**src/rtl/stack_arb_pkg.sv**
```systemverilog
// Shared encodings for the two-requester stack arbiter.
// Holds op codes, response status codes, stack command codes and FSM states.
// STACK_ARB_PEEK_EN adds the RESTORE state used to put a peeked word back.
package stack_arb_pkg;

   // Requester operation codes
   typedef enum logic [1:0] {
      OP_UNDEF = 2'b00,
      OP_PUSH  = 2'b01,
      OP_POP   = 2'b10,
      OP_PEEK  = 2'b11
   } op_e;

   // Response status returned alongside ack
   typedef enum logic [1:0] {
      ERR_OK        = 2'b00,
      ERR_OVERFLOW  = 2'b01,
      ERR_UNDERFLOW = 2'b10,
      ERR_UNDEFINED = 2'b11
   } err_e;

   // Command presented to the stack memory
   typedef enum logic [1:0] {
      MEM_NOP  = 2'b00,
      MEM_PUSH = 2'b01,
      MEM_POP  = 2'b10
   } mem_e;

   // Arbiter FSM; RESTORE only exists when peek support is built in
   typedef enum logic [1:0] {
      ST_IDLE    = 2'd0,
      ST_EXEC    = 2'd1,
`ifdef STACK_ARB_PEEK_EN
      ST_RESTORE = 2'd2,
`endif
      ST_RESP    = 2'd3
   } state_e;

endpackage

```
**src/rtl/rr_arbiter2.sv**
```systemverilog
// Two-way round-robin pick with a last-granted pointer.
// Latency: pick is combinational; pointer updates on the clock edge of a grant.
// Backpressure: i_en gates the pointer update; the pick is only a suggestion until then.
// Ports: clk/rst (async active-high), i_req[1:0] requests, i_en grant strobe,
//        o_vld any request present, o_idx index of the chosen requester.
module rr_arbiter2 (
   input  logic       clk,
   input  logic       rst,
   input  logic [1:0] i_req,
   input  logic       i_en,
   output logic       o_vld,
   output logic       o_idx
);

   // Reset to 1 so requester 0 wins the first contested grant
   logic r_last;

   assign o_vld = |i_req;
   // Contested: the one not granted last. Otherwise the lone requester.
   assign o_idx = (i_req[0] && i_req[1]) ? ~r_last : i_req[1];

   always_ff @(posedge clk or posedge rst) begin
      if (rst) begin
         r_last <= 1'b1;
      end else if (i_en && o_vld) begin
         r_last <= o_idx;
      end
   end

endmodule

```
**src/rtl/stack_arbiter.sv**
```systemverilog
// Arbitrates two requesters onto one stack memory (push / pop / optional peek).
// Latency: req seen in IDLE at cycle n -> ack at n+2 (n+3 for a successful peek).
// Backpressure: one operation in flight; other requests wait in place until IDLE.
// Ports: clk, rst (async active-high); req/op/wdata per requester in, ack per
//        requester out with shared rdata/err; mem_cntrl/mem_wdata drive the stack,
//        mem_rdata/mem_full/mem_empty come back from it.
// Build option: define STACK_ARB_PEEK_EN to enable op 11 as PEEK (pop then re-push).
module stack_arbiter
   import stack_arb_pkg::*;
#(
   parameter int DW = 20
) (
   input  logic          clk,
   input  logic          rst,
   input  logic          req0,
   input  logic          req1,
   input  logic [1:0]    op0,
   input  logic [1:0]    op1,
   input  logic [DW-1:0] wdata0,
   input  logic [DW-1:0] wdata1,
   output logic          ack0,
   output logic          ack1,
   output logic [DW-1:0] rdata,
   output logic [1:0]    err,
   output logic [1:0]    mem_cntrl,
   output logic [DW-1:0] mem_wdata,
   input  logic [DW-1:0] mem_rdata,
   input  logic          mem_full,
   input  logic          mem_empty
);

   state_e        r_state;
   state_e        w_state_nxt;
   logic          r_gnt;
   logic [1:0]    r_op;
   logic [DW-1:0] r_wdata;
   logic [DW-1:0] r_rdata;
   logic [1:0]    r_err;

   logic          w_gnt_vld;
   logic          w_gnt_idx;
   logic          w_idle;
   logic [1:0]    w_mem_cntrl;
   logic [DW-1:0] w_mem_wdata;
   logic [DW-1:0] w_rdata_nxt;
   logic [1:0]    w_err_nxt;

   assign w_idle = (r_state == ST_IDLE);

   rr_arbiter2 u_rr (
      .clk   (clk),
      .rst   (rst),
      .i_req ({req1, req0}),
      .i_en  (w_idle),
      .o_vld (w_gnt_vld),
      .o_idx (w_gnt_idx)
   );

   always_comb begin
      w_state_nxt = r_state;
      w_mem_cntrl = MEM_NOP;
      w_mem_wdata = '0;
      w_rdata_nxt = '0;
      w_err_nxt   = ERR_OK;
      case (r_state)
         ST_IDLE: begin
            if (w_gnt_vld) begin
               w_state_nxt = ST_EXEC;
            end
         end
         ST_EXEC: begin
            w_state_nxt = ST_RESP;
            case (r_op)
               OP_PUSH: begin
                  if (!mem_full) begin
                     w_mem_cntrl = MEM_PUSH;
                     w_mem_wdata = r_wdata;
                  end else begin
                     w_err_nxt = ERR_OVERFLOW;
                  end
               end
               OP_POP: begin
                  if (!mem_empty) begin
                     w_mem_cntrl = MEM_POP;
                     w_rdata_nxt = mem_rdata;
                  end else begin
                     w_err_nxt = ERR_UNDERFLOW;
                  end
               end
`ifdef STACK_ARB_PEEK_EN
               OP_PEEK: begin
                  // Peek is a pop whose word is pushed back in RESTORE
                  if (!mem_empty) begin
                     w_mem_cntrl = MEM_POP;
                     w_rdata_nxt = mem_rdata;
                     w_state_nxt = ST_RESTORE;
                  end else begin
                     w_err_nxt = ERR_UNDERFLOW;
                  end
               end
`endif
               default: begin
                  w_err_nxt = ERR_UNDEFINED;
               end
            endcase
         end
`ifdef STACK_ARB_PEEK_EN
         ST_RESTORE: begin
            // Stack had at least one free slot after the pop, so no full check
            w_mem_cntrl = MEM_PUSH;
            w_mem_wdata = r_rdata;
            w_state_nxt = ST_RESP;
         end
`endif
         ST_RESP: begin
            w_state_nxt = ST_IDLE;
         end
         default: begin
            w_state_nxt = ST_IDLE;
         end
      endcase
   end

   always_ff @(posedge clk or posedge rst) begin
      if (rst) begin
         r_state <= ST_IDLE;
         r_gnt   <= 1'b0;
         r_op    <= 2'b00;
         r_wdata <= '0;
         r_rdata <= '0;
         r_err   <= ERR_OK;
      end else begin
         r_state <= w_state_nxt;
         // Op and data are frozen at grant; later requester changes are ignored
         if (w_idle && w_gnt_vld) begin
            r_gnt   <= w_gnt_idx;
            r_op    <= w_gnt_idx ? op1 : op0;
            r_wdata <= w_gnt_idx ? wdata1 : wdata0;
         end
         if (r_state == ST_EXEC) begin
            r_rdata <= w_rdata_nxt;
            r_err   <= w_err_nxt;
         end
      end
   end

   // Outputs decode from the state register so reset clears them immediately
   assign ack0      = (r_state == ST_RESP) && !r_gnt;
   assign ack1      = (r_state == ST_RESP) &&  r_gnt;
   assign rdata     = (r_state == ST_RESP) ? r_rdata : '0;
   assign err       = (r_state == ST_RESP) ? r_err : ERR_OK;
   assign mem_cntrl = w_mem_cntrl;
   assign mem_wdata = w_mem_wdata;

endmodule

```
**config.mk**
```make
export PLATFORM = asap7
export DESIGN_NAME = stack_arbiter
export DESIGN_NICKNAME = d
export VERILOG_FILES = /design/src/rtl/stack_arb_pkg.sv /design/src/rtl/rr_arbiter2.sv /design/src/rtl/stack_arbiter.sv
export SDC_FILE = /design/constraint.sdc
export NUM_CORES = 1
export LEC_CHECK = 0
export ABC_AREA = 1
export BUFFER_PORTS_ARGS = -buffer_cell BUFx2_ASAP7_75t_R
export CORE_MARGIN = 1.2
export CORE_UTILIZATION = 54
export CORNER = TC
export CTS_BUF_LIST = BUFx8_ASAP7_75t_R
export DETAILED_ROUTE_END_ITERATION = 6
export GPL_TIMING_DRIVEN = 0
export HOLD_SLACK_MARGIN = 10.0
export PLACE_DENSITY_LB_ADDON = 0.2
export SLEW_MARGIN = 20
export SYNTH_ARGS = -nofsm -noshare
export SYNTH_HDL_FRONTEND = slang
export SYNTH_SLANG_ARGS = --single-unit
```
**constraint.sdc**
```tcl
# times in ps, capacitances in fF
create_clock -name clk -period 280 [get_ports clk]
set_clock_uncertainty 10 [all_clocks]
set_input_delay 56 -clock clk [delete_from_list [all_inputs] [get_ports clk]]
set_output_delay 56 -clock clk [all_outputs]
set_load 2 [all_outputs]
```
**asap7_excerpts/config.mk**
```make
# From asap7/config.mk (excerpt)
# The design's config.mk overrides what is set with ?=.
export DONT_USE_CELLS          = *x1p*_ASAP7* *xp*_ASAP7*
export DONT_USE_CELLS          += SDF* ICG*
export PLACE_DENSITY ?= 0.60
export MIN_ROUTING_LAYER       ?= M2
export MIN_CLK_ROUTING_LAYER   ?= M4
export MAX_ROUTING_LAYER       ?= M7
```
**asap7_excerpts/tech.lef**
```lef
# From asap7/lef/asap7_tech_1x_201209.lef (excerpt)
LAYER M1
  TYPE ROUTING ;
  DIRECTION VERTICAL ;
  PITCH 0.036 ;
  WIDTH 0.018 ;
END M1
LAYER M2
  TYPE ROUTING ;
  DIRECTION HORIZONTAL ;
  WIDTH 0.018 ;
  PITCH 0.045 0.036 ;
END M2
LAYER M3
  TYPE ROUTING ;
  DIRECTION VERTICAL ;
  PITCH 0.036 ;
  WIDTH 0.018 ;
END M3
LAYER M4
  TYPE ROUTING ;
  DIRECTION HORIZONTAL ;
  PITCH 0.048 ;
  WIDTH 0.024 ;
END M4
LAYER M5
  TYPE ROUTING ;
  DIRECTION VERTICAL ;
  PITCH 0.048 ;
  WIDTH 0.024 ;
END M5
LAYER M6
  TYPE ROUTING ;
  DIRECTION HORIZONTAL ;
  PITCH 0.064 ;
  WIDTH 0.032 ;
END M6
LAYER M7
  TYPE ROUTING ;
  DIRECTION VERTICAL ;
  PITCH 0.064 ;
  WIDTH 0.032 ;
  TYPE ROUTING ;
  DIRECTION VERTICAL ;
END M7
# From asap7/lef/asap7sc7p5t_28_R_1x_220121a.lef (excerpt)
SITE asap7sc7p5t
  CLASS CORE ;
  SIZE 0.054 BY 0.270 ;
END asap7sc7p5t
```
**asap7_excerpts/setRC.tcl**
```tcl
# From asap7/setRC.tcl (excerpt)
# kohm/um and fF/um, for estimates until the routed wires are extracted.
set_layer_rc -layer M2 -resistance 4.62311E-02 -capacitance 1.84542E-01
set_layer_rc -layer M3 -resistance 3.63251E-02 -capacitance 1.53955E-01
set_layer_rc -layer M4 -resistance 2.03083E-02 -capacitance 1.89434E-01
set_layer_rc -layer M5 -resistance 1.93005E-02 -capacitance 1.71593E-01
set_layer_rc -layer M6 -resistance 1.18619E-02 -capacitance 1.76146E-01
set_layer_rc -layer M7 -resistance 1.25311E-02 -capacitance 1.47030E-01
set_wire_rc -signal -resistance 3.23151E-02 -capacitance 1.73323E-01
set_wire_rc -clock -resistance 5.13971E-02 -capacitance 1.44549E-01
```
**asap7_excerpts/cells.lib**
```liberty
/* Excerpt of the cell library that the flow read, with its values unchanged. Cells: for some kinds
   of gate, the type with the most instances after synthesis (run 1). Some cells of the worst setup
   path after synthesis (run 1) are included. Some of that path's arcs have their delay table, in
   full. Further tables are examples, with their first few index points only. All files have the
   units and conditions of the first. Other cells, attributes and tables are omitted. */
/* asap7/lib/NLDM/asap7sc7p5t_INVBUF_RVT_TT_nldm_220122.lib.gz */
library (asap7sc7p5t_INVBUF_RVT_TT_nldm_211120) {
  delay_model : table_lookup;
  capacitive_load_unit (1,ff);
  leakage_power_unit : "1pW";
  time_unit : "1ps";
  voltage_unit : "1V";
  nom_temperature : 25;
  nom_voltage : 0.7;
  operating_conditions (PVT_0P7V_25C) {
    process : 1;
    temperature : 25;
    voltage : 0.7;
  }
  lu_table_template (delay_template_7x7_x1) {
    variable_1 : input_net_transition;
    variable_2 : total_output_net_capacitance;
  }
  cell (BUFx3_ASAP7_75t_R) {
    area : 0.08748;
    pin (Y) {
      direction : output;
      function : "A";
      timing () {
        related_pin : "A";
        timing_sense : positive_unate;
        timing_type : combinational;
        cell_rise (delay_template_7x7_x1) {
          index_1 ("5, 10, 20, 40, 80, 160, 320");
          index_2 ("1.44, 2.88, 5.76, 11.52, 23.04, 46.08, 92.16");
          values ( \
            "15.3359, 17.743, 21.9643, 29.8402, 45.2127, 75.7325, 136.685", \
            "17.108, 19.5031, 23.7218, 31.6066, 46.9681, 77.5072, 138.462", \
            "20.3993, 22.7706, 26.961, 34.7612, 50.1283, 80.6707, 141.619", \
            "25.6271, 28.069, 32.3295, 40.228, 55.5787, 85.9752, 146.954", \
            "32.6833, 35.2581, 39.5581, 47.4627, 62.842, 93.3083, 154.336", \
            "41.9449, 44.8229, 49.3642, 57.2867, 72.6131, 103.187, 164.469", \
            "53.6869, 56.99, 62.0785, 70.2437, 85.4655, 115.86, 176.886" \
          );
        }
      }
    }
    pin (A) {
      direction : input;
      capacitance : 0.62959;
      rise_capacitance : 0.62959;
      fall_capacitance : 0.629566;
    }
  }
  cell (INVx1_ASAP7_75t_R) {
    area : 0.04374;
    leakage_power () {
      value : 51.1588;
    }
    pin (Y) {
      direction : output;
      function : "!A";
    }
    pin (A) {
      direction : input;
      capacitance : 0.619928;
      rise_capacitance : 0.619928;
      fall_capacitance : 0.619647;
    }
  }
}
/* asap7/lib/NLDM/asap7sc7p5t_OA_RVT_TT_nldm_211120.lib.gz */
library (asap7sc7p5t_OA_RVT_TT_nldm_211120) {
  cell (OAI21x1_ASAP7_75t_R) {
    area : 0.11664;
    leakage_power () {
      value : 140.085;
    }
    pin (Y) {
      direction : output;
      function : "(!A1 * !A2) + (!B)";
    }
    pin (A1) {
      direction : input;
      capacitance : 1.1124;
      rise_capacitance : 1.1124;
      fall_capacitance : 1.09705;
    }
    pin (A2) {
      direction : input;
      capacitance : 0.952497;
      rise_capacitance : 0.952497;
      fall_capacitance : 0.952422;
    }
    pin (B) {
      direction : input;
      capacitance : 1.25069;
      rise_capacitance : 1.24855;
      fall_capacitance : 1.25069;
    }
  }
}
/* asap7/lib/NLDM/asap7sc7p5t_SEQ_RVT_TT_nldm_220123.lib */
library (asap7sc7p5t_SEQ_RVT_TT_nldm_220123) {
  power_lut_template (passive_power_template_7x1) {
    variable_1 : input_transition_time;
  }
  cell (DFFASRHQNx1_ASAP7_75t_R) {
    area : 0.37908;
    leakage_power () {
      value : 288.555;
    }
    pin (QN) {
      direction : output;
      function : "IQN";
    }
    pin (CLK) {
      direction : input;
      capacitance : 0.462899;
      rise_capacitance : 0.462899;
      fall_capacitance : 0.461096;
      internal_power () {
        when : "(!D * !RESETN * !SETN * !QN)";
        rise_power (passive_power_template_7x1) {
          index_1 ("5, 10, 20");
          values ( \
            "0.267014, 0.264108, 0.259228" \
          );
        }
      }
    }
    pin (D) {
      direction : input;
      capacitance : 0.561679;
      rise_capacitance : 0.561679;
      fall_capacitance : 0.558755;
    }
    pin (RESETN) {
      direction : input;
      capacitance : 0.73979;
      rise_capacitance : 0.73979;
      fall_capacitance : 0.737324;
    }
    pin (SETN) {
      direction : input;
      capacitance : 1.07945;
      rise_capacitance : 1.07724;
      fall_capacitance : 1.07945;
    }
    ff (IQN,IQNN) {
      clear : "!SETN";
      clocked_on : "CLK";
      next_state : "!D";
      preset : "!RESETN";
    }
  }
}
/* asap7/lib/NLDM/asap7sc7p5t_SIMPLE_RVT_TT_nldm_211120.lib.gz */
library (asap7sc7p5t_SIMPLE_RVT_TT_nldm_211120) {
  lu_table_template (delay_template_7x7_x1) {
    variable_1 : input_net_transition;
    variable_2 : total_output_net_capacitance;
  }
  cell (NAND2x2_ASAP7_75t_R) {
    area : 0.1458;
    pin (Y) {
      direction : output;
      function : "(!A) + (!B)";
      timing () {
        related_pin : "B";
        timing_sense : negative_unate;
        timing_type : combinational;
        cell_rise (delay_template_7x7_x1) {
          index_1 ("5, 10, 20, 40, 80, 160, 320");
          index_2 ("1.44, 2.88, 5.76, 11.52, 23.04, 46.08, 92.16");
          values ( \
            "8.55846, 11.6375, 17.5814, 29.141, 52.0179, 97.6616, 188.907", \
            "10.295, 13.3457, 19.2224, 30.8196, 53.7091, 99.3381, 190.594", \
            "13.4508, 16.9193, 22.8014, 34.3481, 57.3793, 103.087, 194.19", \
            "17.9853, 22.6464, 30.0821, 42.0118, 64.8345, 110.384, 201.503", \
            "24.4276, 30.8978, 40.9095, 56.0028, 79.8764, 125.16, 216.191", \
            "33.6499, 42.5444, 56.2274, 77.4247, 108.551, 155.981, 247.081", \
            "47.8284, 59.1631, 78.1231, 107.036, 149.713, 212.42, 307.624" \
          );
        }
      }
    }
    pin (A) {
      direction : input;
      capacitance : 1.92205;
      rise_capacitance : 1.92205;
      fall_capacitance : 1.84754;
    }
    pin (B) {
      direction : input;
      capacitance : 2.03952;
      rise_capacitance : 2.03814;
      fall_capacitance : 2.03952;
    }
  }
  cell (NOR2x1_ASAP7_75t_R) {
    area : 0.08748;
    leakage_power () {
      value : 82.0628;
    }
    pin (Y) {
      direction : output;
      function : "(!A * !B)";
      timing () {
        related_pin : "B";
        timing_sense : negative_unate;
        timing_type : combinational;
        cell_fall (delay_template_7x7_x1) {
          index_1 ("5, 10, 20, 40, 80, 160, 320");
          index_2 ("0.72, 1.44, 2.88, 5.76, 11.52, 23.04, 46.08");
          values ( \
            "7.43746, 9.9339, 14.7059, 24.0768, 42.7838, 80.1094, 154.764", \
            "9.06089, 11.5417, 16.4448, 25.7787, 44.5342, 81.8424, 156.466", \
            "11.6821, 14.8341, 19.867, 29.299, 48.0189, 85.2409, 159.968", \
            "15.2783, 19.5744, 26.2043, 36.3938, 55.0684, 92.5107, 166.811", \
            "20.1884, 25.9605, 35.1044, 48.7026, 69.7167, 107.044, 181.205", \
            "26.9752, 34.8514, 47.2917, 66.0905, 94.0984, 135.964, 210.14", \
            "36.3657, 47.0843, 63.6853, 89.4632, 127.108, 184.665, 268.804" \
          );
        }
      }
    }
    pin (A) {
      direction : input;
      capacitance : 1.00136;
      rise_capacitance : 0.963743;
      fall_capacitance : 1.00136;
    }
    pin (B) {
      direction : input;
      capacitance : 1.01718;
      rise_capacitance : 1.01718;
      fall_capacitance : 1.01471;
    }
  }
}
```
Use of the excerpt's cells after synthesis (run 1)
Cells by type
  OAI21x1: count 90, area 10.498 µm²
  INVx1: count 53, area 2.318 µm²
  DFFASRHQNx1: count 48, area 18.196 µm²
  NOR2x1: count 45, area 3.937 µm²
  BUFx3: count 4, area 0.350 µm²
  NAND2x2: count 2, area 0.292 µm²
  types not in the excerpt (11): count 98, area 9.856 µm²
  all cells: count 340, area 45.446 µm²

Cell delays on the worst setup path before layout (run 1)
Ideal clock, no wire load.
Start of the path
  path kind: reg2out
  clock arrival at the launching flip-flop: 0.0 ps
Arcs
  DFFASRHQNx1: timing arc CLK->QN, transitions rise->rise, input transition 0.0 ps, fanout 3, output load 3.28 fF, cell delay 65.2 ps, output arrival 65.2 ps
  INVx2: timing arc A->Y, transitions rise->fall, input transition 42.7 ps, fanout 7, output load 5.27 fF, cell delay 23.6 ps, output arrival 88.8 ps
  NAND2x2: timing arc B->Y, transitions fall->rise, input transition 26.7 ps, fanout 9, output load 7.43 fF, cell delay 28.6 ps, output arrival 117.4 ps
  INVx3: timing arc A->Y, transitions rise->fall, input transition 44.6 ps, fanout 3, output load 3.00 fF, cell delay 15.3 ps, output arrival 132.7 ps
  NAND2x2: timing arc A->Y, transitions fall->rise, input transition 16.8 ps, fanout 3, output load 2.28 fF, cell delay 16.2 ps, output arrival 148.9 ps
  BUFx3: timing arc A->Y, transitions rise->rise, input transition 18.3 ps, fanout 10, output load 10.17 fF, cell delay 32.4 ps, output arrival 181.3 ps
  NOR2x1: timing arc B->Y, transitions rise->fall, input transition 33.7 ps, fanout 1, output load 2.00 fF, cell delay 20.5 ps, output arrival 201.8 ps
At the end point
  data arrival time: 201.8 ps
  required time: 214.0 ps
  setup slack: 12.2 ps

==> impl_summary.log, run 1 <==
[metrics] run status: finished with violations
[metrics] violations in the final reports: negative setup slack
[metrics] worst setup slack after placement: -25.9 ps
[metrics] Sw Ratio: roughly 46%
[metrics] Flop pwr share: 29.6%
[metrics] number of hold-repair buffers added at the cts stage: 0
[metrics] type of element launching the critical path: flip-flop
[metrics] Setup crit end kind: primary output
[metrics] average instance area after synthesis: around 0.13 um2
[metrics] Max Transition Viols Final: 0
[metrics] number of fill cells: between 400 and 500
[metrics] distinct cell type count of the synthesized netlist: 17
[metrics] number of global-route vias before repair: 3648
[metrics] largest net degree at the start of global routing: 26
[metrics] nets: 604
[metrics] multi-input logic area: 23.2 um2
[metrics] power spent charging and discharging nets: 0.000551 W
[metrics] cell type with the largest total area after synthesis: DFFASRHQNx1_ASAP7_75t_R
[metrics] Slew HR: 77.1%
[metrics] area enclosed by the die boundary: 134 um2
[metrics] portion of the post-synthesis area used by sequential elements: 40.0%
[metrics] DRC violation count after routing: 0
[metrics] power density relative to cell area: 18900 mW/mm2
[metrics] Max-Cap Viols: 0
[metrics] H-Tree Depth: 2
[metrics] core box area: 81.3 um2
[metrics] area share of the largest cell type after synthesis: 40.0%
[metrics] cts bufs inserted: 5
[metrics] worst-path cell chain: NAND2x2 -> INVx3 -> NAND2x2 -> BUFx6f -> NOR2x1 -> BUFx3
[metrics] pin slew with the least headroom to its limit: 73.2 ps
[metrics] endpoints failing hold: 0
[metrics] number of cells after detailed placement: 570
[metrics] logic gate share of total power: 59.1%
[metrics] kind of critical path: flip-flop to primary output
[metrics] data arrival time at the worst-slack endpoint: 245 ps
[metrics] routability congestion estimate from global placement: 0.546
[metrics] fin area: 64.0 um2
[metrics] data required time of the critical path: 214 ps
[metrics] CTS tree: built
[metrics] CP max stage cell: DFFASRHQNx1_ASAP7_75t_R
[metrics] IO Port Bufs: 115
[metrics] proportion of power drawn by the clock network: 11.3%
[metrics] global-route wire length before repair: 1700 um
[metrics] worst hold path class: input pin to asynchronous set/reset pin
[metrics] top cells by area, synth: DFFASRHQNx1_ASAP7_75t_R (40%), OAI21x1_ASAP7_75t_R (23%), NOR2x1_ASAP7_75t_R (8.7%), NAND3x1_ASAP7_75t_R (7.1%), INVx1_ASAP7_75t_R (5.1%)
[metrics] number of standard cells in the final layout excluding fillers: 601
[metrics] unrepaired setup endpoints after global routing: true
[metrics] Clock Tree Root: BUFx8_ASAP7_75t_R
[metrics] initial standard-cell utilization of the core: 55.9%
[metrics] dpl cell area: 58.5 um2
[metrics] Clock Pin Slew Worst Setup and Hold Paths: approximately 19 ps
[metrics] layout-stage area growth over the synthesis result: 40.8%
[metrics] fraction of layout instances using a drive strength above 1: 34.6%
[metrics] post-layout worst setup margin: -30.9 ps
[metrics] most frequent CP cell: NAND2x2_ASAP7_75t_R
[metrics] post-route antenna net violation count: 0
[metrics] Die X: 11.6 um
[metrics] number of rows created at floorplan: 33
[metrics] final period utilization: 111%
[metrics] synthesized area: roughly 45 um2
[metrics] antenna diode count: 0
[metrics] post-detailed-placement half-perimeter wirelength: 770 um
[metrics] final wirelength: 1040 um
[metrics] Remaining Overflow, GRT: 0
[metrics] Vias per Instance: 5.96
[metrics] final total power: 0.00121 W
[metrics] YS warnings: 1
[metrics] Period minus WS final: roughly 310 ps
[metrics] instance count of the mapped netlist: 340
[metrics] peak supply drop: 6860 uV
[metrics] slowest cell delay on critical path: about 74 ps
[metrics] number of clock sinks: 48
[metrics] worst-case clock buffer depth: 2
[metrics] die height: between 10 and 15 um
[metrics] internal power: between 0.0006 and 0.0007 W
[metrics] number of optimization iterations in the first detailed-route pass: 4
[metrics] Global Route Usage Sum: 9.65%
[metrics] number of flip-flops and latches in the synthesized netlist: 48
[metrics] mean routed wirelength per cell: approximately 1.7 um
[metrics] later-pin clock latency in the skew report: 49 ps
[metrics] highest achievable clock rate: 3220 MHz
[metrics] flip-flop and latch area: 18.2 um2
[metrics] vias post-DR: 3582
[metrics] num ports: 116
[metrics] initial drt markers: 76
[metrics] crit-path max FO: 5
[metrics] reported leakage power: 51.5 nW
[metrics] Setup TNS Final: -1110 ps
[metrics] Finish-stage setup viols: 46
[Yosys cell counts]
library cell,number
AO21x1_ASAP7_75t_R,2
NAND2x1_ASAP7_75t_R,24
BUFx3_ASAP7_75t_R,4
INVx2_ASAP7_75t_R,1
DFFASRHQNx1_ASAP7_75t_R,48
BUFx2_ASAP7_75t_R,18
TIEHIx1_ASAP7_75t_R,1
INVx3_ASAP7_75t_R,1
NAND3x1_ASAP7_75t_R,20
OAI21x1_ASAP7_75t_R,90
AND3x1_ASAP7_75t_R,26
INVx1_ASAP7_75t_R,53
NAND2x2_ASAP7_75t_R,2
NOR2x1_ASAP7_75t_R,45
AOI21x1_ASAP7_75t_R,2
NOR2x2_ASAP7_75t_R,1
BUFx4f_ASAP7_75t_R,2
[power by group through the flow]
stage / Sequential [W] / Combinational [W] / Clock, W
2_1_floorplan: 0.000357 / 0.000485 / 0
3_3_place_gp: 0.000361 / 0.000572 / 0
3_5_place_dp: 0.000363 / 0.000583 / 0
6_report: 0.000358 / 0.000715 / 0.000137
5_1_grt: 0.000364 / 0.000751 / 0.000143
4_1_cts: 0.000357 / 0.000694 / 0.000137
[worst paths after layout]
check	slack, ps	startpoint	endpoint	cells past startpoint
worst max-delay path	-31	r_state[1]$_DFFE_PP0P_	mem_wdata[4]	6
worst min-delay path	14	rst	r_rdata[7]$_DFFE_PP0P_	3
worst max register to register	16	r_state[1]$_DFFE_PP0P_	r_gnt$_DFFE_PP0P_	5
worst min register to register	48	u_rr.r_last$_DFFE_PP1P_	u_rr.r_last$_DFFE_PP1P_	1
max in group asynchronous	187	rst	u_rr.r_last$_DFFE_PP1P_	4
min in group clk	16	wdata1[7]	r_wdata[7]$_DFFE_PP0P_	3
[flip-flops by register name (all words and copies together), names as in the netlist]
name,cells
r_err,2
r_wdata,20
u_rr.r_last,1
r_state,2
r_gnt,1
r_rdata,20
r_op,2
[worst max-delay path: cells and delay by family (launching register included)]
family                 cells  cell delay, ps
DFF                        1              74
buffers and inverters      3              60
and+or+nand+nor            3              58
[layout by cell type, fill, tap and decap left out, drive strengths merged]
cell	instances
AND3	26
AO21	2
AOI21	2
BUF	169
DFFASRHQN	48
INV	58
NAND2	26
NAND3	20
NOR2	46
OAI21	90
TIEHI	48
[through the flow]
stage                     utilization, %  hold slack (ps)
final                               78.7             13.7
after detailed placement            71.9             46.9
after global placement              71.1             47.3
after floorplan                        -             45.1
after CTS                           77.6             13.9
after global routing                78.7             12.6
[area by class of cell]
| type | count | share of cell area [%] |
|---|---|---|
| clock buffer | 5 | 1.37 |
| timing repair buffer | 141 | 19.7 |
| multi-input combinational | 212 | 36.2 |
| sequential | 48 | 28.4 |
| inverter | 55 | 3.99 |
| clock inverter | 3 | 0.342 |
| tie | 48 | 3.28 |
| tap | 66 | 3.01 |
| buffer | 23 | 3.67 |
[routing by layer]
metal	GRT usage, %	vias to the layer above	wire [um]
M1	-	1419	-
M3	20.4	240	522
M4	3.37	67	109
M5	3.94	0	70
M7	0	-	0
M2	19.4	1856	339
M6	0	0	0
[kinds of logic after synthesis]
| logic type | count (synthesis) | share of synthesized area [%] |
|---|---|---|
| flip-flops | 48 | 40.0 |
| AO/OA/AOI/OAI | 94 | 24.0 |
| other | 1 | 0.0962 |
| buffers and inverters | 79 | 9.56 |
| AND/OR/NAND/NOR | 118 | 26.3 |
[repair_timing]
action	4_1_cts	5_1_grt
setup buffers	14	6
pin swaps	2	2
cloned	3	2
hold endpoints to repair	0	0
endpoints found under the setup margin	46	46
gates resized for setup	87	14
(Power assumes the default switching activity.)
==> inputs of run 2 (changes only) <==
Settings changed: ABC_AREA 1 to not set, CORE_UTILIZATION 54 to 55.
Clock period 280 ps to 385 ps, I/O delays scaled along.
==> run 2 against run 1 <==
The flow now finishes without violations. Clock power shrank 28%. Sequential cell count unchanged. Combinational power decreased by 59%. Setup slack better by 38 ps. First-iteration DRC count fell by 14%. Register-to-register slack better by 100 ps. Synthesized cell count is 29% lower. Area after synthesis shrank 18%. Cell area down 19%.
==> impl_summary.log, run 2 <==
[metrics] Clock Tree Root: BUFx8_ASAP7_75t_R
[metrics] worst hold path class: input pin to asynchronous set/reset pin
[metrics] core box area: 66.5 um2
[metrics] flip-flop cell with the highest count after synthesis: DFFASRHQNx1_ASAP7_75t_R
[metrics] data arrival time at the worst-slack endpoint: 291 ps
[metrics] number of hold-repair buffers added at the cts stage: 0
[metrics] Slew HR: 79.6%
[metrics] initial standard-cell utilization of the core: 56.3%
[metrics] number of stages on the worst setup path: 6
[metrics] YS warnings: 1
[metrics] CTS tree: built
[metrics] Period minus WS final: 378 ps
[metrics] number of optimization iterations in the first detailed-route pass: 4
[metrics] arithmetic-cell share of the synthesized area counting full adders, half adders and majority gates: 0%
[metrics] cts bufs inserted: 5
[metrics] final period utilization: just under 100%
[metrics] CP max stage cell: DFFASRHQNx1_ASAP7_75t_R
[metrics] dominant combinational cell family by area after synthesis: compound AO/OA/AOI/OAI gates
[metrics] number of rows created at floorplan: 30
[metrics] kind of critical path: flip-flop to primary output
[metrics] power spent charging and discharging nets: 0.000272 W
[metrics] combined buffer and inverter count along the critical path: 3
[metrics] number of global-route vias before repair: around 2900
[metrics] pin slew with the least headroom to its limit: ~65 ps
[metrics] post-layout worst setup margin: between 7 and 8 ps
[metrics] instance count of the mapped netlist: 243
[metrics] nets: 488
[metrics] DR WL M4: 117 um
[metrics] die height: 10.7 um
[metrics] flip-flop and latch area: between 15 and 20 um2
[metrics] Sw Ratio: 40.4%
[metrics] most frequently used cell type in the post-synthesis netlist: DFFASRHQNx1_ASAP7_75t_R
[metrics] commonest non-fill, non-tap cells in the layout: BUFx2_ASAP7_75t_R (123), DFFASRHQNx1_ASAP7_75t_R (48), TIEHIx1_ASAP7_75t_R (48), NOR2x1_ASAP7_75t_R (44), INVx1_ASAP7_75t_R (27)
[metrics] worst-path cell chain: INVx2 -> NAND2x2 -> OR4x2 -> BUFx4f -> NOR2x1 -> BUFx2
[metrics] largest registers ranked by flip-flop count: r_rdata x20, r_wdata x20
[metrics] complex-gate fraction of the synthesized area: 25.2%
[metrics] global-route wire length before repair: 1330 um
[metrics] final wirelength: ~830 um
[metrics] DRC violation count after routing: 0
[metrics] async set-reset flop share out of synthesis: 100%
[metrics] highest achievable clock rate: roughly 2600 MHz
[metrics] fraction of layout instances using a drive strength above 1: a little over two fifths
[metrics] cell type with the largest total area after synthesis: DFFASRHQNx1_ASAP7_75t_R
[metrics] Worst Setup SP: r_state[0]$_DFFE_PP0P_
[metrics] type of element launching the critical path: flip-flop
[metrics] Vias per Instance: between 5 and 6
[metrics] M3 wire length: between 300 and 400 um
[metrics] later-pin clock latency in the skew report: roughly 49 ps
[metrics] antenna diode count: 0
[metrics] commonest non-fill, non-tap cell in the layout: BUFx2_ASAP7_75t_R
[metrics] Max Transition Viols Final: 0
[metrics] logic gate share of total power: 43.8%
[metrics] Finish-stage setup viols: 0
[metrics] num ports: 116
[metrics] area share of the largest cell type after synthesis: 48.6%
[metrics] number of fill cells: 343
[metrics] slowest cell delay on critical path: 76 ps
[metrics] run status: complete, no violations
[metrics] internal power: 0.000401 W
[metrics] vias post-DR: 2869
[metrics] worst-case reg-to-reg path depth: 7
[metrics] largest net degree at the start of global routing: 19
[metrics] Flop pwr share: a little over two fifths
[metrics] Setup TNS Final: 0 ps
[metrics] XOR/XNOR Fraction of Synth Area: 0%
[metrics] mean routed wirelength per cell: approximately 1.7 um
[metrics] Global Route Usage Sum: 9.14%
[metrics] worst-case clock buffer depth: 2
[metrics] Simple-Gate Fraction of Synth Area: 18.2%
[metrics] Crit path max-delay family: simple AND/OR/NAND/NOR gates
[metrics] routed length on M2: 269 um
[metrics] multi-input logic area: 16.3 um2
[metrics] Clock Pin Slew Worst Setup and Hold Paths: 19 ps
[metrics] H-Tree Depth: 2
[metrics] number of clock sinks: 48
[metrics] area enclosed by the die boundary: 113 um2
[metrics] top cells by area, synth: DFFASRHQNx1_ASAP7_75t_R (49%), NOR2x1_ASAP7_75t_R (10%), AOI22x1_ASAP7_75t_R (7.8%), AO22x2_ASAP7_75t_R (7.0%), AOI21x1_ASAP7_75t_R (6.2%)
[metrics] reported leakage power: around 38 nW
[metrics] peak supply drop: 4570 uV
[metrics] number of flip-flops and latches in the synthesized netlist: 48
[metrics] Max-Cap Viols: 0
[metrics] Remaining Overflow, GRT: 0
[metrics] power density relative to cell area: 13000 mW/mm2
[metrics] final cell utilization of the core: between 70% and 80%
[metrics] worst setup slack after placement: slightly below 60 ps
[metrics] crit-path max FO: 6
[metrics] unrepaired setup endpoints after global routing: false
[metrics] data required time of the critical path: a little under 300 ps
[metrics] proportion of power drawn by the clock network: 14.6%
[metrics] post-detailed-placement half-perimeter wirelength: between 600 and 700 um
[metrics] portion of the post-synthesis area used by sequential elements: 48.6%
[metrics] synthesized area: 37.4 um2
[metrics] startpoint of the lowest-slack register-to-register path: r_state[0]$_DFFE_PP0P_
[metrics] post-route antenna net violation count: 0
[metrics] leading post-synthesis cells by instance count: DFFASRHQNx1_ASAP7_75t_R (48), NOR2x1_ASAP7_75t_R (44), INVx1_ASAP7_75t_R (28), NAND2x1_ASAP7_75t_R (21)
[metrics] distinct cell type count of the synthesized netlist: 29
[metrics] endpoints failing hold: 0
[metrics] Setup crit end kind: primary output
[metrics] topmost layer with routed signal wires: M5
[metrics] layout-stage area growth over the synthesis result: 38.0%
[metrics] routability congestion estimate from global placement: 0.559
[metrics] initial drt markers: 65
[metrics] IO Port Bufs: 115
[metrics] average instance area after synthesis: 0.154 um2
[metrics] Die X: 10.7 um
run 2: changes by cell type after synthesis, sizes merged, moves of 4 or more:
cell | previous run | this run
OAI21 | 90 | 3
INV | 55 | 30
AND3 | 26 | 2
AO22 | 0 | 20
AOI22 | 0 | 20
NAND3 | 20 | 1
AOI21 | 2 | 20
BUF | 24 | 17
NAND2 | 26 | 22
run 2: area by class of cell:
type | count | area share, %
repair buffers | 121 | 18.0
clock buffers | 5 | 1.69
well taps | 60 | 3.39
inverters | 30 | 2.68
plain buffers | 17 | 3.02
flip-flops and latches | 48 | 35.2
tie cells | 48 | 4.06
clock inverters | 3 | 0.423
multi-input cells | 147 | 31.5
run 2: power groups by stage:
| stage | registers [W] | logic [W] | clock network [W] |
|---|---|---|---|
| global route | 0.000284 | 0.000312 | 0.000103 |
| CTS | 0.000280 | 0.000288 | 0.0000987 |
| finish | 0.000280 | 0.000295 | 0.0000981 |
| detailed placement | 0.000284 | 0.000287 | 0 |
| global placement | 0.000283 | 0.000281 | 0 |
| floorplan | 0.000279 | 0.000228 | 0 |
run 2: timing repair:
| item | in CTS | in global routing |
|---|---|---|
| gates resized for setup | 0 | 7 |
| setup buffers | 0 | 2 |
| setup endpoints to repair | 0 | 19 |
run 2: stage by stage:
stage               total power [W]  std cells  hold WS (ps)  instance area, um2
floorplan                  0.000507        290          47.3                39.5
global placement           0.000564        465          48.6                49.6
detailed placement         0.000571        467          49.0                50.1
CTS                        0.000667        475          28.3                51.2
global route               0.000699        479          27.4                51.7
finish                     0.000673        479          26.7                51.7
run 2: path summary, 6_finish.rpt:
| kind | end | slack [ps] |
|---|---|---|
| max | mem_wdata[14] | 7 |
| min | r_rdata[1]$_DFFE_PP0P_ | 27 |
| max reg2reg | r_rdata[4]$_DFFE_PP0P_ | 119 |
| min reg2reg | r_wdata[1]$_DFFE_PP0P_ | 48 |
| max in group asynchronous | u_rr.r_last$_DFFE_PP1P_ | 228 |
| min in group clk | r_rdata[6]$_DFFE_PP0P_ | 35 |
run 2: routing by layer:
metal	up-vias	global-route usage (%)
M7	-	0
M4	64	5.27
M5	0	4.58
M1	1105	-
M6	0	0
M3	196	16.9
M2	1504	18.6
run 2: logic make-up after synthesis:
group,after synthesis
flip-flops,48
other,1
buffers and inverters,47
AND/OR/NAND/NOR,76
AO/OA/AOI/OAI,71
run 2: worst register-to-register path: cells and delay by family (launching register included):
| kind | cells | stage delay, ps |
|---|---|---|
| DFF | 1 | 76 |
| and+or+nand+nor | 2 | 59 |
| buffers and inverters | 4 | 82 |
| AOI/OAI and AO/OA | 1 | 25 |
==> inputs of run 3 (changes only) <==
Clock period 385 ps to 440 ps, I/O delays scaled along.
==> run 3 against run 2 <==
Cell area decreased by 0.90%. Via count decreased by 0.80%. Clock power decreased by 13%. Hold slack improved by 11 ps. Sequential cell count unchanged. Sequential share of layout area increased by 0.32 points. Clock-buffer cell count unchanged. First-iteration DRC count increased by 6.2%. Critical path type unchanged. Critical endpoint is now mem_wdata[8]. Highest routed layer unchanged.
==> impl_summary.log, run 3 (synthesis gave the netlist of run 2 again) <==
[metrics] crit-path max FO: 10
[metrics] Max Transition Viols Final: 0
[metrics] antenna diode count: 0
[metrics] number of rows created at floorplan: 30
[metrics] power spent charging and discharging nets: approximately 0.00024 W
[metrics] internal power: ~0.00035 W
[metrics] area enclosed by the die boundary: 113 um2
[metrics] pin slew with the least headroom to its limit: 65.3 ps
[metrics] commonest non-fill, non-tap cell in the layout: BUFx2_ASAP7_75t_R
[metrics] unrepaired setup endpoints after global routing: false
[metrics] post-layout worst setup margin: 47.6 ps
[metrics] initial drt markers: 69
[metrics] dpl cell area: 50.1 um2
[metrics] setup repair bufs after CTS: 0
[metrics] post-route antenna net violation count: 0
[metrics] combined buffer and inverter count along the critical path: 3
[metrics] die height: 10.7 um
[metrics] number of clock sinks: 48
[metrics] routability congestion estimate from global placement: 0.559
[metrics] CTS tree: built
[metrics] type of element launching the critical path: flip-flop
[metrics] proportion of power drawn by the clock network: 14.7%
[metrics] core box area: 66.5 um2
[metrics] Global Route Usage Sum: 9.14%
[metrics] later-pin clock latency in the skew report: 49 ps
[metrics] data arrival time at the worst-slack endpoint: just under 300 ps
[metrics] data required time of the critical path: 342 ps
[metrics] initial standard-cell utilization of the core: 56.3%
[metrics] nets: 484
[metrics] num ports: approximately 120
[metrics] worst-case clock buffer depth: 2
[metrics] post-detailed-placement half-perimeter wirelength: 653 um
[metrics] number of optimization iterations in the first detailed-route pass: 3
[metrics] layout-stage area growth over the synthesis result: 36.8%
[metrics] kind of critical path: flip-flop to primary output
[metrics] Max-Cap Viols: 0
[metrics] Clock Pin Slew Worst Setup and Hold Paths: roughly 19 ps
[metrics] Crit path max-delay family: simple AND/OR/NAND/NOR gates
[metrics] Setup TNS Final: 0 ps
[metrics] DRC violation count after routing: 0
[metrics] final wirelength: 819 um
[metrics] Flop pwr share: 42.2%
[metrics] largest net degree at the start of global routing: 19
[metrics] logic gate share of total power: 43.1%
[metrics] number of cells after detailed placement: 467
[metrics] final period utilization: 89.2%
[metrics] peak supply drop: 3740 uV
[metrics] mean routed wirelength per cell: 1.72 um
[metrics] Sw Ratio: 40.6%
[metrics] power density relative to cell area: 11300 mW/mm2
[metrics] Period minus WS final: 392 ps
[metrics] number of standard cells in the final layout excluding fillers: 475
[metrics] fin area: 51.2 um2
[metrics] Slew HR: 79.6%
[metrics] fraction of layout instances using a drive strength above 1: 41.9%
[metrics] commonest non-fill, non-tap cells in the layout: BUFx2_ASAP7_75t_R (124), DFFASRHQNx1_ASAP7_75t_R (48), TIEHIx1_ASAP7_75t_R (48), NOR2x1_ASAP7_75t_R (44), INVx1_ASAP7_75t_R (27)
[metrics] Vias per Instance: ~6.0
[metrics] Setup crit end kind: primary output
[metrics] Finish-stage setup viols: 0
[metrics] hold slack: 37.8 ps
[metrics] number of hold-repair buffers added at the cts stage: 0
[metrics] worst-path cell chain: INVx2 -> NAND2x2 -> OR4x1 -> BUFx6f -> NOR2x1 -> BUFx2
[metrics] IO Port Bufs: between 100 and 150
[metrics] highest achievable clock rate: 2550 MHz
[metrics] Clock Tree Root: BUFx8_ASAP7_75t_R
[metrics] Remaining Overflow, GRT: 0
[metrics] number of global-route vias before repair: 2850
[metrics] endpoints failing hold: 0
[metrics] largest registers ranked by flip-flop count: r_rdata x20, r_wdata x20
[metrics] cts bufs inserted: 5
[metrics] post-CTS sizing: 0
[metrics] worst hold path class: input pin to asynchronous set/reset pin
[metrics] Die X: 10.7 um
[metrics] H-Tree Depth: 2
[metrics] reported leakage power: about 37 nW
[metrics] worst setup slack after placement: around 100 ps
[metrics] CP max stage cell: DFFASRHQNx1_ASAP7_75t_R
[metrics] run status: complete, no violations
[metrics] global-route wire length before repair: 1330 um
[metrics] vias post-DR: 2846
[metrics] slowest cell delay on critical path: 76 ps
run 3: cell types whose count changed in the layout (fill, tap and decap cells not counted), sizes merged:
| cell | change |
|---|---|
| BUF | -4 |
run 3: final timing paths:
kind	start	to	slack, ps	cells after the start
setup / recovery	r_state[0]$_DFFE_PP0P_	mem_wdata[8]	48	6
hold / removal	rst	r_rdata[1]$_DFFE_PP0P_	38	2
setup reg to reg	r_state[0]$_DFFE_PP0P_	r_rdata[4]$_DFFE_PP0P_	189	6
hold reg to reg	r_wdata[1]$_DFFE_PP0P_	r_wdata[1]$_DFFE_PP0P_	48	1
max in group asynchronous	rst	u_rr.r_last$_DFFE_PP1P_	272	4
min in group clk	mem_rdata[6]	r_rdata[6]$_DFFE_PP0P_	46	2
run 3: cell type report:
type | instances | area, um2
Buffer | 17 | 1.56
Clock inverter | 3 | 0.219
Multi-Input combinational cell | 147 | 16.3
Fill cell | 354 | 15.3
Sequential cell | 48 | 18.2
Inverter | 30 | 1.39
Timing Repair Buffer | 117 | 8.85
Tie cell | 48 | 2.10
Tap cell | 60 | 1.75
Clock buffer | 5 | 0.875
run 3: power groups by stage:
| stage | Sequential [W] | Combinational (W) | Clock [W] |
|---|---|---|---|
| floorplan | 0.000244 | 0.000199 | 0 |
| global placement | 0.000248 | 0.000246 | 0 |
| detailed placement | 0.000249 | 0.000251 | 0 |
| CTS | 0.000245 | 0.000252 | 0.0000864 |
| global route | 0.000249 | 0.000266 | 0.0000900 |
| finish | 0.000245 | 0.000251 | 0.0000856 |
run 3: metal layers:
metal / up-vias / global-route usage (%) / part of all wire [%] / routed length, um
M6: 0 / 0 / 0 / 0
M5: 0 / 4.58 / 7.9 / 65
M2: 1502 / 18.6 / 33 / 270
M1: 1097 / - / - / -
M4: 64 / 5.27 / 14 / 115
M7: - / 0 / 0 / 0
M3: 183 / 16.9 / 45 / 367
run 3: worst reg2reg max path, stage delays in order, from the launching register on:
cell	delay (ps)
DFFASRHQNx1_ASAP7_75t_R	76
INVx2_ASAP7_75t_R	21
NAND2x2_ASAP7_75t_R	19
INVx4_ASAP7_75t_R	13
AND4x2_ASAP7_75t_R	44
BUFx4f_ASAP7_75t_R	27
AO22x2_ASAP7_75t_R	25
run 3: through the flow:
stage          total power [W]  utilization (%)
2_1_floorplan         0.000444                -
3_3_place_gp          0.000493             74.6
3_5_place_dp          0.000500             75.4
4_1_cts               0.000584             77.0
5_1_grt               0.000605             77.0
6_report              0.000581             77.0
